--- src/rtl/req_encoder_pkg.sv ---
// rtl/req_encoder_pkg.sv - shared types and constants for the 16-line request encoder
package enc_pkg;

  localparam int N_LINES = 16;
  localparam int CODE_W  = 4;

  typedef logic [CODE_W-1:0]  code_t;
  typedef logic [N_LINES-1:0] lines_t;

  typedef enum logic {
    IDLE,
    PRESENT
  } state_t;

  function automatic lines_t onehot(code_t c);
    return lines_t'(1) << c;
  endfunction

endpackage

--- src/rtl/req_encoder_if.sv ---
// rtl/req_encoder_if.sv - valid/ready code channel between encoder (master) and consumer (slave)
interface req_encoder_if;
  import enc_pkg::*;

  logic  valid;
  logic  ready;
  code_t code;

  modport master (output valid, output code, input ready);
  modport slave  (input valid, input code, output ready);

endinterface

--- src/rtl/req_encoder_prio_pick.sv ---
// rtl/req_encoder_prio_pick.sv - find-first-set over 16 lines, search starting at a rotating offset
module prio_pick
  import enc_pkg::*;
(
  input  lines_t req,
  input  code_t  start,
  output logic   found,
  output code_t  idx
);

  code_t j;

  // Scan from farthest to nearest so the nearest set bit to start is written last.
  always_comb begin
    found = 1'b0;
    idx   = '0;
    j     = '0;
    for (int k = N_LINES - 1; k >= 0; k--) begin
      j = start + code_t'(k);
      if (req[j]) begin
        found = 1'b1;
        idx   = j;
      end
    end
  end

endmodule

--- src/rtl/req_encoder.sv ---
// rtl/req_encoder.sv - 16-line active-low request encoder with valid/ready code output.
// ENCODER_RR_EN selects round-robin instead of lowest-index priority.
module req_encoder
  import enc_pkg::*;
(
  input  logic            clk,
  input  logic            rst_n,
  input  lines_t          req_n,
  input  logic            enable,
  req_encoder_if.master   bus,
  output logic            drop
);

  state_t state_q;
  lines_t req_n_q, pending_q, pending_d;
  lines_t fall, clr;
  logic   valid_q, drop_q;
  code_t  code_q, sel, start;
  logic   found, load;

`ifdef ENCODER_RR_EN
  code_t last_q;
  assign start = last_q + code_t'(1);
`else
  assign start = '0;
`endif

  prio_pick u_pick (
    .req   (pending_q),
    .start (start),
    .found (found),
    .idx   (sel)
  );

  assign fall      = req_n_q & ~req_n & {N_LINES{enable}};
  assign load      = found && ((state_q == IDLE) || bus.ready);
  assign clr       = load ? onehot(sel) : '0;
  // A fresh edge on the line being loaded re-pends it rather than counting as a drop.
  assign pending_d = (pending_q & ~clr) | fall;

  always_ff @(posedge clk or negedge rst_n) begin
    if (!rst_n) begin
      state_q   <= IDLE;
      req_n_q   <= '1;
      pending_q <= '0;
      valid_q   <= 1'b0;
      code_q    <= '0;
      drop_q    <= 1'b0;
`ifdef ENCODER_RR_EN
      last_q    <= code_t'(N_LINES - 1);
`endif
    end else begin
      req_n_q   <= req_n;
      pending_q <= pending_d;
      drop_q    <= |(fall & pending_q & ~clr);
`ifdef ENCODER_RR_EN
      if (load) last_q <= sel;
`endif
      case (state_q)
        IDLE: begin
          if (load) begin
            state_q <= PRESENT;
            valid_q <= 1'b1;
            code_q  <= sel;
          end
        end
        PRESENT: begin
          if (bus.ready) begin
            if (load) begin
              code_q <= sel;
            end else begin
              state_q <= IDLE;
              valid_q <= 1'b0;
            end
          end
        end
        default: begin
          state_q <= IDLE;
          valid_q <= 1'b0;
        end
      endcase
    end
  end

  assign bus.valid = valid_q;
  assign bus.code  = code_q;
  assign drop      = drop_q;

endmodule
--- src/flat_wrapper.sv ---
// flat-port wrapper written by rule: the top's interface ports become plain ports
module req_encoder_flat import enc_pkg::*;
  (clk, rst_n, req_n, enable, drop, bus_valid, bus_code, bus_ready);
  req_encoder_if bus_i ();
  input  logic clk;
  input  logic rst_n;
  input  lines_t req_n;
  input  logic enable;
  output logic drop;
  output wire logic [$bits(bus_i.valid)-1:0] bus_valid;
  output wire logic [$bits(bus_i.code)-1:0] bus_code;
  input wire logic [$bits(bus_i.ready)-1:0] bus_ready;
  assign bus_valid = bus_i.valid;
  assign bus_code = bus_i.code;
  assign bus_i.ready = bus_ready;
  req_encoder u_core (.clk(clk), .rst_n(rst_n), .req_n(req_n), .enable(enable), .bus(bus_i), .drop(drop));
endmodule
--- config.mk ---
export PLATFORM = asap7
export DESIGN_NAME = req_encoder_flat
export DESIGN_NICKNAME = d
export VERILOG_FILES = /design/src/rtl/req_encoder_pkg.sv /design/src/rtl/req_encoder_if.sv /design/src/rtl/req_encoder_prio_pick.sv /design/src/rtl/req_encoder.sv /design/src/flat_wrapper.sv
export SDC_FILE = /design/constraint.sdc
export NUM_CORES = 1
export LEC_CHECK = 0
export BUFFER_PORTS_ARGS = -buffer_cell BUFx2_ASAP7_75t_R
export CAP_MARGIN = 20
export CORE_ASPECT_RATIO = 1.75
export CORE_MARGIN = 1.5
export CORE_UTILIZATION = 60
export CORNER = WC
export CTS_CLUSTER_SIZE = 16
export DETAILED_ROUTE_END_ITERATION = 10
export PLACE_DENSITY = 0.82
export SLEW_MARGIN = 0
export SYNTH_ARGS = -nofsm -noshare
export SYNTH_HDL_FRONTEND = slang
export SYNTH_HIERARCHICAL = 1
export SYNTH_MINIMUM_KEEP_SIZE = 0
export SYNTH_SLANG_ARGS = --single-unit
--- constraint.sdc ---
# times in ps, capacitances in fF
create_clock -name clk -period 1040 [get_ports clk]
set_input_delay 52 -clock clk [delete_from_list [all_inputs] [get_ports clk]]
set_output_delay 52 -clock clk [all_outputs]
set_load 2 [all_outputs]
### Yosys cells after proc, flatten, opt, wreduce, memory -nomap -nowiden

Index checks and enable logic that the tools add are counted.

* add/subtract/negate cells: 0
* multiply operators: 0
* divide/modulo/power cells: 0
* order comparisons: 0
* equality and inequality tests: 3
* shifts and indexed selects: 1
* multiplexer cells: 43
* bitwise operators: 9
* reduce and logical (&&, ||, !) cells: 4

Operators by type and width (number)
* $and 16x16->16: 5
* $mux 4: 18
* $not 16->16: 2
* $mux 1: 21
* $mux 16: 1
* $or 16x16->16: 1
* $reduce_or 16->1: 1
* $shl 1x4->16 const A: 1
* $pmux 4 s2: 1
* $ne 2x2->1 const B: 2
* $pmux 1 s2: 2
* $reduce_and 3->1: 1
* $ne 2x1->1 const B: 1
* $logic_and 1x1->1: 1
* $logic_or 1x1->1: 1
* $not 1->1: 1

* register bits after elaboration: 39
* bits in latches: 0
* RAM bits: 0
* bits in read-only memories: 0
* input port bits: 20
* logic and storage cells: 66
* memories kept: 0

### Longest topological paths before layout

Gate-level depths: netlist of the first run.

* depth after elaboration: 21
* gate-level depth with buffers: 20
* depth with buffers taken out: 16

### By module

The synthesis of the first run kept the hierarchy.

Modules (own cells, without submodules)
* prio_pick: times used 1, cells each 369, area an instance 36.800 um^2, sequential area each 0.000 um^2
* req_encoder: times used 1, cells each 171, area an instance 26.434 um^2, sequential area each 14.784 um^2

### Least setup slack after synthesis of the first run

OpenSTA, ideal clock, no wires.

* path kind: flip-flop to flip-flop
* start: register u_core.pending_q[6]
* end: register u_core.drop_q, in the netlist u_core/drop
* library setup time: 37.2 ps
* arrival: 806.2 ps
* required time: 1002.8 ps
* setup slack: 196.6 ps
* cell stages (with the launch flop): 19
* period minus slack after synthesis: 843.4 ps
* path through: DFFASRHQNx1 -> INVx1 -> INVx1 -> OA211x2 -> OR3x1 -> OA211x2 -> AO21x1 -> BUFx2 -> NAND2x1 -> AOI211x1 -> OA211x2 -> OA211x2 -> OA21x2 -> OA211x2 -> BUFx6f -> AND4x2 -> OA33x2 -> AND5x2 -> NAND3x2

* word-level cells in the longest chain between the ends: 12
* elaborated cells on any way between the ends: 21
* classes of those cells: 1 x shift; 15 x mux; 3 x bitwise; 2 x reduce/logical

Ends and longest elaborated chain
* from (decl): line req_encoder.sv:15 `lines_t req_n_q, pending_q, pending_d;`
* from (signal assigned): line req_encoder.sv:54 `pending_q <= pending_d;`
* $mux 4 (7 in a row): line req_encoder_prio_pick.sv:20 `if (req[j]) begin`
* via u_core.sel[1]: line req_encoder.sv:18 `code_t code_q, sel, start;`
* $shl 1x4->16: line req_encoder_pkg.sv:16 `return lines_t'(1) << c;`
* $mux 16: line req_encoder.sv:37 `assign clr = load ? onehot(sel) : '0;`
* $not 16->16: line req_encoder.sv:55 `drop_q <= |(fall & pending_q & ~clr);`
* $and 16x16->16: line req_encoder.sv:55
* $reduce_or 16->1: line req_encoder.sv:55
* to (signal assigned): line req_encoder.sv:55
* to (decl): line req_encoder.sv:17 `logic valid_q, drop_q;`

The timed path passes the listed nets, and every way through them passes these cells.
A chain may end at the register's enable or synchronous reset.

### Worst setup path in the final report of the first run

* start: register u_core.pending_q[15]
* end: register u_core.drop_q, in the netlist u_core/drop

* word-level cells in the longest chain between the ends: 21
* elaborated cells on any way between the ends: 39
* classes of those cells: 1 x shift; 33 x mux; 3 x bitwise; 2 x reduce/logical

Ends and longest elaborated chain (line)
* $mux 4 (16 in a row): req_encoder_prio_pick.sv:20
* via u_core.sel[2]: req_encoder.sv:18
* $shl 1x4->16: req_encoder_pkg.sv:16
* $mux 16: req_encoder.sv:37
* $not 16->16: req_encoder.sv:55
* $and 16x16->16: req_encoder.sv:55
* $reduce_or 16->1: req_encoder.sv:55

The timed path passes the listed nets, and every way through them passes these cells.

==> results.json, run 1 <==
{
  "status": "finished clean",
  "cap_violations": 0,
  "power.share.clock_pct": 10.0,
  "cts_buffer_depth": 2,
  "final_core_util_pct": 69.15,
  "core-area_sq_um": 102.2,
  "numPortBuffers": 25,
  "p_leak_nw": 702.1,
  "ys_ff_latch": 39,
  "ys_seq_area_share_pct": 23.38,
  "hold_viol": 0,
  "cts.clk_slew.worst_paths_ps": 35,
  "final.setup.tns_ps": 0,
  "root_buffer": "BUFx4",
  "synth_cell_types": 44,
  "timing.fmax_mhz": 1085,
  "antenna_cells": 0,
  "drt-wirelength-per-cell_um": 2.260,
  "htreeDepth": 2,
  "drt_iter0_drc": 177,
  "hpwlAfterDp_um": 1321,
  "syn_area_sq_um": 63.23,
  "drc": 0,
  "vias_per_cell": 7.699,
  "nets": 649,
  "p_sw_share_pct": 43.89,
  "dieHeight_um": 16.58,
  "drt_wl_total_um": 1645,
  "num_vias": 5605,
  "synth_warnings": 34,
  "cts-buffers-inserted": 5,
  "ioPinCount": 26,
  "hp-class": "input port to register",
  "start_kind": "register",
  "hold-worst-slack_ps": 9.646,
  "rsz0062_at_grt": "no",
  "insertion_delay_ps": 83,
  "maxSlewHeadroom_pct": 31.59,
  "cellPowerDensity_nw_per_um2": 2721,
  "cts_tree": "built",
  "rows": 49,
  "path_class": "register to register",
  "vdd_drop_max_v": 0.0007342,
  "grt_pass1_wl_um": 2515,
  "synthFlopType": "DFFASRHQNx1",
  "final.min_clock_period_ps": 921.3,
  "clock-sinks": 39,
  "grt.overflow.total": 0,
  "p_sw_mw": 0.08437,
  "crit_fanout": 8,
  "p_int_mw": 0.1072,
  "p_comb_share_pct": 64.2,
  "grt.total_usage_pct": 11.15,
  "grt_pass1_vias": 5211,
  "syn_inst": 540,
  "syn2layout_area_growth_pct": 11.71,
  "grt_max_degree": 73,
  "post-place-ws_ps": 126.4,
  "endpoint_kind": "register",
  "dieArea_sq_um": 178.4,
  "crit_required_ps": 1093,
  "final_common_cell": "OR3x1",
  "drive_above_1_share_pct": 36.19,
  "syn_avg_cell_area_sq_um": 0.1171,
  "place.gp.congestion": 0.6552,
  "ant_nets": 0,
  "mostFrequentLayoutCells": "68 x OR3x1, 62 x BUFx2, 62 x INVx1",
  "die_w_um": 10.76,
  "power_frac_seq_pct": 25.8,
  "post-cts-setup-buffer-count": 0,
  "skew_ps": 5.746,
  "dr.pass1.iters": 6,
  "cp.arrival_ps": 974,
  "start_util_pct": 61.89,
  "setup_viol": 0,
  "worst_slack_ps": 118.7,
  "max_slew.worst_pin.slew_ps": 218.9,
  "async_reset_ff_share_pct": 100.0,
  "slew_violations": 0,
  "finalCritPeriodShare_pct": 88.58
}
power by group through the flow:
stage	clock network, mW	registers [mW]	logic (mW)
after global routing	0.0207	0.0498	0.128
after CTS	0.0193	0.0493	0.118
after detailed placement	0	0.0502	0.116
after global placement	0	0.0499	0.115
final	0.0192	0.0495	0.123
after floorplan	0	0.0491	0.106
worst paths after layout:
check,start,end,slack [ps],depth (start not counted)
max,u_core/pending_q[15],u_core/drop,119,16
min,enable,u_core/pending_q[13],10,2
max reg2reg,u_core/pending_q[15],u_core/drop,119,16
min reg2reg,u_core/pending_q[3],u_core/pending_q[3],88,1
max in group asynchronous,rst_n,u_core/req_n_q[15],805,4
min in group asynchronous,rst_n,u_core/pending_q[12],26,3
per-layer routing:
metal	track usage [%]	wire [um]
M4	1.594	105
M3	26.81	955
M5	7.181	157
M6	0	0
M2	17.32	419
M7	0.3759	6
Yosys cell counts (11+ instances only):
cell type | count | area share [%]
BUFx2 | 19 | 2.2
OA211x2 | 50 | 9.2
OAI21x1 | 25 | 4.6
NAND2x1 | 43 | 5.9
OR4x1 | 13 | 2.1
OR2x2 | 11 | 1.5
XNOR2x2 | 13 | 3.3
AO21x1 | 42 | 5.8
INVx1 | 62 | 4.3
AND3x1 | 14 | 1.9
DFFASRHQNx1 | 39 | 23
OA21x2 | 35 | 5.6
OR3x1 | 68 | 9.4
AND2x2 | 25 | 3.5
cell families (layout without fill, tap and decap cells):
logic type	Yosys count	in the layout	share of synthesized area (%)
flip-flops	39	39	23.38
XOR/XNOR	15	15	3.828
buffers and inverters	93	131	8.877
other	2	54	0.1383
AO/OA/AOI/OAI	184	184	32.86
AND/OR/NAND/NOR	207	207	30.92
through the flow:
step / total power, mW / instance area (sq um) / cells
3_3_place_gp: 0.1645 / 67.36 / 685
4_1_cts: 0.1864 / 70.57 / 727
6_report: 0.1922 / 70.64 / 728
5_1_grt: 0.1981 / 70.64 / 728
3_5_place_dp: 0.1661 / 67.36 / 685
2_1_floorplan: 0.1551 / 65.51 / 592
sequential cells by signal, summed over array words and instances, names as in the netlist:
| name | cells |
|---|---|
| u_core/req_n_q | 16 |
| u_core/bus.code | 4 |
| u_core/pending_q | 16 |
| u_core/bus.valid | 1 |
| u_core/state_q | 1 |
| u_core/drop | 1 |
area by class of cell:
cell class | count | area, sq um
Tap cell | 98 | 2.858
Sequential cell | 39 | 14.78
Timing Repair Buffer | 61 | 4.447
Clock inverter | 2 | 0.1458
Tie cell | 54 | 2.362
Fill cell | 552 | 31.52
Inverter | 62 | 2.712
Clock buffer | 6 | 0.5832
Multi-Input combinational cell | 406 | 42.75
worst max-delay path: stages, from the launching register on:
cell and delay [ps]:
DFFASRHQNx1 112, INVx1 38, INVx1 23, OA211x2 60
OR3x1 46, OA211x2 65, OR5x1 74, OA211x2 59
AO21x1 32, OA21x2 36, OA211x2 49, OAI21x1 58
INVx1 44, AND5x1 51, OA33x2 67, AND5x2 51
NAND3x2 24
what timing repair did:
action,CTS,global route
hold buffers,34,1
setup endpoints to repair,0,0
resized for setup,0,0
endpoints found under the hold margin,33,1
Power figures use the tool's default switching activity.
==> inputs of run 2 (changes only) <==
--- a/config.mk
+++ b/config.mk
@@ -7,9 +7,11 @@
 export LEC_CHECK = 0
 export BUFFER_PORTS_ARGS = -buffer_cell BUFx2_ASAP7_75t_R
 export CAP_MARGIN = 20
+export CELL_PAD_IN_SITES_DETAIL_PLACEMENT = 0
+export CELL_PAD_IN_SITES_GLOBAL_PLACEMENT = 1
 export CORE_ASPECT_RATIO = 1.75
 export CORE_MARGIN = 1.5
-export CORE_UTILIZATION = 60
+export CORE_UTILIZATION = 47
 export CORNER = WC
 export CTS_CLUSTER_SIZE = 16
 export DETAILED_ROUTE_END_ITERATION = 10
@@ -17,6 +19,4 @@
 export SLEW_MARGIN = 0
 export SYNTH_ARGS = -nofsm -noshare
 export SYNTH_HDL_FRONTEND = slang
-export SYNTH_HIERARCHICAL = 1
-export SYNTH_MINIMUM_KEEP_SIZE = 0
 export SYNTH_SLANG_ARGS = --single-unit
==> run 2 against run 1 <==
  * Clock skew increased by 1.8 ps
  * Die area fell by 30%
  * Non-clock buffer count up 1
  * Fmax up 66%
  * Sequential cell count unchanged
  * Sequential power down 22%
  * Sequential share of layout area rose by 16 points
  * Combinational power shrank 75%
  * Clock power grew 6%
==> results.json, run 2 <==
{
  "status": "finished clean",
  "cts-buffers-inserted": 5,
  "nets": 335,
  "cts_tree": "built",
  "hp-class": "input port to register",
  "skew_ps": 7.529,
  "synth-compound-area-share_pct": 21.73,
  "drive_above_1_share_pct": 34.18,
  "max_slew.worst_pin.slew_ps": 166.3,
  "yosysMostFrequentCell": "DFFASRHQNx1",
  "timing.fmax_mhz": 1805,
  "rr_worst_depth": 7,
  "vias_per_cell": 5.650,
  "synthXorXnorAreaFrac_pct": 0,
  "final_common_cell": "BUFx2",
  "grt.overflow.total": 0,
  "htreeDepth": 2,
  "synthFlopType": "DFFASRHQNx1",
  "start_kind": "register",
  "antenna_cells": 0,
  "r2r_slack_ps": 486,
  "place.gp.congestion": 0.5179,
  "endpoint_kind": "register",
  "grt_pass1_vias": 2188,
  "synth_comb_area_leader": "simple AND/OR/NAND/NOR gates",
  "ant_nets": 0,
  "numPortBuffers": 25,
  "final.min_clock_period_ps": 554.0,
  "yosys.area_share.simple_pct": 25.64,
  "cp.arrival_ps": 636,
  "grt_max_degree": 22,
  "drt_wl_total_um": 606,
  "hold_path_depth": 3,
  "syn2layout_area_growth_pct": 29.50,
  "cp-startpoint": "u_core.pending_q[11]",
  "core-area_sq_um": 63.69,
  "setup_viol": 0,
  "post-cts-setup-buffer-count": 0,
  "grt_pass1_wl_um": 1002,
  "p_leak_nw": 360.0,
  "synth_warnings": 1,
  "hold_viol": 0,
  "drt_iter0_drc": 46,
  "syn_area_sq_um": 30.59,
  "cts.clk_slew.worst_paths_ps": 53,
  "syn_avg_cell_area_sq_um": 0.1450,
  "mostFrequentLayoutCells": "68 x BUFx2, 39 x DFFASRHQNx1, 39 x TIEHIx1",
  "hpwlAfterDp_um": 484.2,
  "dieArea_sq_um": 124.4,
  "synth_commonest_cells": "39 x DFFASRHQNx1, 24 x INVx1, 22 x NAND2x1",
  "slew_violations": 0,
  "rsz0062_at_grt": "no",
  "synth_area_leaders": "DFFASRHQNx1 48%, NAND2x1 6.3%, OR3x1 6.0%",
  "insertion_delay_ps": 79,
  "crit_fanout": 6,
  "start_util_pct": 48.03,
  "vdd_drop_max_v": 0.0007643,
  "synth_top_area_share_pct": 48.33,
  "yosys.area.top_type": "DFFASRHQNx1",
  "drt-wirelength-per-cell_um": 1.538,
  "syn_inst": 211,
  "cts_buffer_depth": 2,
  "cap_violations": 0,
  "ys_seq_area_share_pct": 48.33,
  "dr.pass1.iters": 3,
  "clock-sinks": 39,
  "synthAdderAreaFrac_pct": 0,
  "async_reset_ff_share_pct": 100.0,
  "m3_length_um": 341,
  "ioPinCount": 26,
  "die_w_um": 9.098,
  "rows": 39,
  "drc": 0,
  "final_area_sq_um": 39.61,
  "synth_cell_types": 25,
  "maxSlewHeadroom_pct": 48.02,
  "rr_startpoint": "u_core.pending_q[11]",
  "worstHoldStart": "bus_ready",
  "final.setup.tns_ps": 0,
  "crit_required_ps": 1122,
  "dieHeight_um": 13.67,
  "m4_length_um": 32,
  "cellPowerDensity_nw_per_um2": 2259,
  "finalCritPeriodShare_pct": 53.27,
  "root_buffer": "BUFx2",
  "power.total_mw": 0.08949,
  "grt.total_usage_pct": 6.551,
  "ys_ff_latch": 39,
  "wl_m2_um": 202,
  "final_core_util_pct": 62.20,
  "num_vias": 2226,
  "postPlaceCellArea_sq_um": 36.28,
  "path_class": "register to register"
}
-- run 2: changes by cell type after synthesis, moves of 21 or more --
cell | before | now
OA21x2 | 35 | 5
AO21x1 | 42 | 20
NAND2x1 | 43 | 22
INVx1 | 62 | 24
OR3x1 | 68 | 21
OA211x2 | 50 | 7
-- run 2: stage by stage --
stage	hold WS, ps	instances	setup slack [ps]
3_3_place_gp	60.72	351	492.3
4_1_cts	1.493	393	487.5
6_report	6.650	394	486.0
5_1_grt	1.610	394	473.2
2_1_floorplan	9.158	249	507.2
3_5_place_dp	60.95	351	488.6
-- run 2: worst paths after layout --
| kind | end |
|---|---|
| worst max-delay path | u_core.drop |
| worst min-delay path | u_core.pending_q[0] |
| worst max register to register | u_core.drop |
| worst min register to register | u_core.pending_q[10] |
| max in group asynchronous | u_core.req_n_q[8] |
| min in group asynchronous | u_core.bus.code[3] |
-- run 2: kinds of logic (layout without fill, tap and decap cells) --
family,count (synthesis),in the layout
flip-flops,39,39
AO/OA/AOI/OAI,56,56
other,1,39
buffers and inverters,27,94
AND/OR/NAND/NOR,88,88
-- run 2: power by group --
part,switching (mW),internal [mW]
combinational,0.0164,0.0139
sequential,0.00432,0.0342
clock,0.0108,0.00961
-- run 2: area by class of cell --
class	count	area, sq um
Tie cell	39	1.706
Timing Repair Buffer	62	4.520
Inverter	24	1.050
Clock buffer	8	0.7873
Tap cell	78	2.274
Multi-Input combinational cell	144	14.49
Sequential cell	39	14.78
Fill cell	367	24.07
-- run 2: layer usage --
layer	share of wire, %	GRT usage (%)	vias to the layer above
M7	0	0	-
M6	0	0	0
M5	5.0	2.848	0
M4	5.3	1.704	21
M3	56	15.01	92
M2	33	12.07	1219
M1	-	-	894
-- run 2: repair_timing --
action,CTS,global route
resized for setup,0,0
hold endpoints to repair,41,3
hold buffers,34,1
-- run 2: worst max-delay path: stages (launching register included) --
cell	delay [ps]
DFFASRHQNx1	129
OA211x2	82
OR3x1	46
AO221x2	69
OR4x1	70
AO221x1	48
OR4x1	60
OR4x1	52
==> inputs of run 3 (changes only) <==
--- a/config.mk
+++ b/config.mk
@@ -11,11 +11,11 @@
 export CELL_PAD_IN_SITES_GLOBAL_PLACEMENT = 1
 export CORE_ASPECT_RATIO = 1.75
 export CORE_MARGIN = 1.5
-export CORE_UTILIZATION = 47
+export CORE_UTILIZATION = 43
 export CORNER = WC
 export CTS_CLUSTER_SIZE = 16
 export DETAILED_ROUTE_END_ITERATION = 10
-export PLACE_DENSITY = 0.82
+export PLACE_DENSITY = 0.8
 export SLEW_MARGIN = 0
 export SYNTH_ARGS = -nofsm -noshare
 export SYNTH_HDL_FRONTEND = slang
==> constraint.sdc (replaced) <==
# times in ps, capacitances in fF
create_clock -name clk -period 451 [get_ports clk]
set_input_delay 22.55 -clock clk [delete_from_list [all_inputs] [get_ports clk]]
set_output_delay 22.55 -clock clk [all_outputs]
set_load 2 [all_outputs]
==> run 3 against run 2 <==
  * The flow now finishes with violations (setup timing)
  * Clock skew shrank 2.5 ps
  * Count of clock-buffer cells in the layout decreased by 2
  * Fmax increased by 9.5%
  * Global-route usage rose by 0.20 points
  * Design area increased by 14%
  * Die area rose by 6.7%
  * Power grew to 2.6 times the previous value
  * Largest power group is now combinational cells
==> results.json, run 3 (synthesis results as in run 2) <==
{
  "rr_worst_depth": 9,
  "vias_per_cell": 5.513,
  "cellPowerDensity_nw_per_um2": 5160,
  "final_core_util_pct": 66.09,
  "skew_ps": 5.002,
  "rows": 40,
  "core-area_sq_um": 68.23,
  "drive_above_1_share_pct": 46.37,
  "crit_chain": "BUFx3 -> INVx2 -> OAI21x1 -> OR3x1 -> AO221x2 -> OR4x1 -> AO221x1 -> OR4x1 -> OR4x1",
  "grt.total_usage_pct": 6.754,
  "cts_tree": "built",
  "crit_top_cell": "OR4x1",
  "failed_checks": "setup timing",
  "cp.arrival_ps": 586,
  "setup_viol": 3,
  "dieHeight_um": 14.16,
  "start_util_pct": 44.83,
  "mostFrequentLayoutCells": "122 x BUFx2, 39 x DFFASRHQNx1, 39 x TIEHIx1",
  "dp.cells": 402,
  "drt_wl_total_um": 689,
  "syn2layout_area_growth_pct": 47.43,
  "timing.fmax_mhz": 1977,
  "slowest_delay_ps": 104,
  "root_buffer": "BUFx4",
  "final_common_cell": "BUFx2",
  "regArea_sq_um": 14.78,
  "drc": 0,
  "ioPinCount": 26,
  "htreeDepth": 2,
  "crit_required_ps": 531,
  "nets": 405,
  "r2r_slack_ps": -55,
  "die_w_um": 9.375,
  "multi_input_area_sq_um": 14.49,
  "final_cells": 466,
  "hold_path_depth": 4,
  "cts.clk_slew.worst_paths_ps": 37,
  "p_leak_nw": 479.6,
  "cts-buffers-inserted": 5,
  "hold-path-endpoint": "u_core.pending_q[0]",
  "numPortBuffers": 25,
  "final.min_clock_period_ps": 505.8,
  "r2r_end": "u_core.drop",
  "finalCritPeriodShare_pct": 112.2,
  "cts_buffer_depth": 2,
  "maxSlewHeadroom_pct": 22.69,
  "slew_violations": 0,
  "worstHoldStart": "bus_ready",
  "hp-class": "input port to register",
  "vdd_drop_max_v": 0.001959,
  "antenna_cells": 0,
  "num_vias": 2569,
  "crit_family": "simple AND/OR/NAND/NOR gates",
  "crit_fanout": 5,
  "path_buf_inv": 2,
  "cpMaxStageDelayCell": "DFFASRHQNx1",
  "dr.pass1.iters": 4,
  "hpwlAfterDp_um": 541,
  "place.gp.congestion": 0.5437,
  "endpoint_kind": "register",
  "max_slew.worst_pin.slew_ps": 247.4,
  "nFillCells": 395,
  "worst_slack_ps": -54.82,
  "start_kind": "register",
  "grt_pass1_wl_um": 1154,
  "rr_startpoint": "u_core.pending_q[11]",
  "rsz0062_at_grt": "yes",
  "power.total_mw": 0.2327,
  "grt_pass1_vias": 2609,
  "hold_viol": 0,
  "drt_iter0_drc": 30,
  "drt-wirelength-per-cell_um": 1.479,
  "dieArea_sq_um": 132.7,
  "path_class": "register to register",
  "grt_max_degree": 33,
  "cap_violations": 0,
  "insertion_delay_ps": 82,
  "grt.overflow.total": 0,
  "clock-sinks": 39,
  "status": "finished, violations left",
  "ant_nets": 0
}
run 3: changes by cell type in the layout (fill, tap and decap cells not counted), sizes merged:
cell,delta
INV,+2
BUF,+68
run 3: what timing repair did:
item	4_1_cts	5_1_grt
setup endpoints to repair	1	4
gates resized for setup	1	6
hold buffers	52	0
pin swaps	0	6
hold endpoints to repair	47	0
setup buffers	0	5
run 3: where the power goes:
part / switching [mW] / total (mW) / internal [mW]
logic: 0.0476 / 0.0950 / 0.0471
registers: 0.00555 / 0.0847 / 0.0790
clock network: 0.0282 / 0.0530 / 0.0248
total: 0.0813 / 0.233 / 0.151
run 3: layout make-up:
type | count | area share (%)
sequential | 39 | 32.78
multi-input combinational | 144 | 32.14
timing repair buffer | 132 | 21.79
tap | 80 | 5.173
tie | 39 | 3.783
inverter | 24 | 2.360
clock buffer | 6 | 1.584
clock inverter | 2 | 0.3880
run 3: how the worst max path moves through the flow:
| stage | startpoint | end | slack, ps | depth (start not counted) |
|---|---|---|---|---|
| after floorplan | u_core.pending_q[11] | u_core.drop | -74 | 7 |
| after global placement | u_core.pending_q[11] | u_core.drop | -47 | 9 |
| after detailed placement | u_core.pending_q[11] | u_core.drop | -53 | 9 |
| after CTS | u_core.pending_q[11] | u_core.drop | -52 | 9 |
| after global routing | u_core.pending_q[11] | u_core.drop | -64 | 9 |
| final | u_core.pending_q[11] | u_core.drop | -55 | 9 |
run 3: worst reg2reg max path, delay by kind of cell, from the launching register on:
kind	cells	stage delay, ps
buffers and inverters	2	55
and+or+nand+nor	4	216
DFF	1	104
AOI/OAI and AO/OA	3	129
run 3: per-layer routing:
metal  global-route usage, %  routed length (um)  share of wire (%)
M2                     11.49                 219                 32
M3                     16.83                 410                 60
M4                     1.907                  38                5.5
M5                     2.090                  20                2.9
M6                         0                   0                  0
M7                         0                   0                  0
run 3: stage by stage:
stage	hold WS (ps)	cell area, sq um	setup TNS (ps)	worst slack (ps)
finish	2.490	45.10	-71.58	-54.82
detailed placement	31.42	39.95	-53.10	-53.10
global route	4.312	45.10	-99.45	-63.67
CTS	3.228	44.64	-52.09	-52.09
floorplan	-20.29	32.25	-73.86	-73.86
global placement	31.22	39.95	-46.62	-46.62
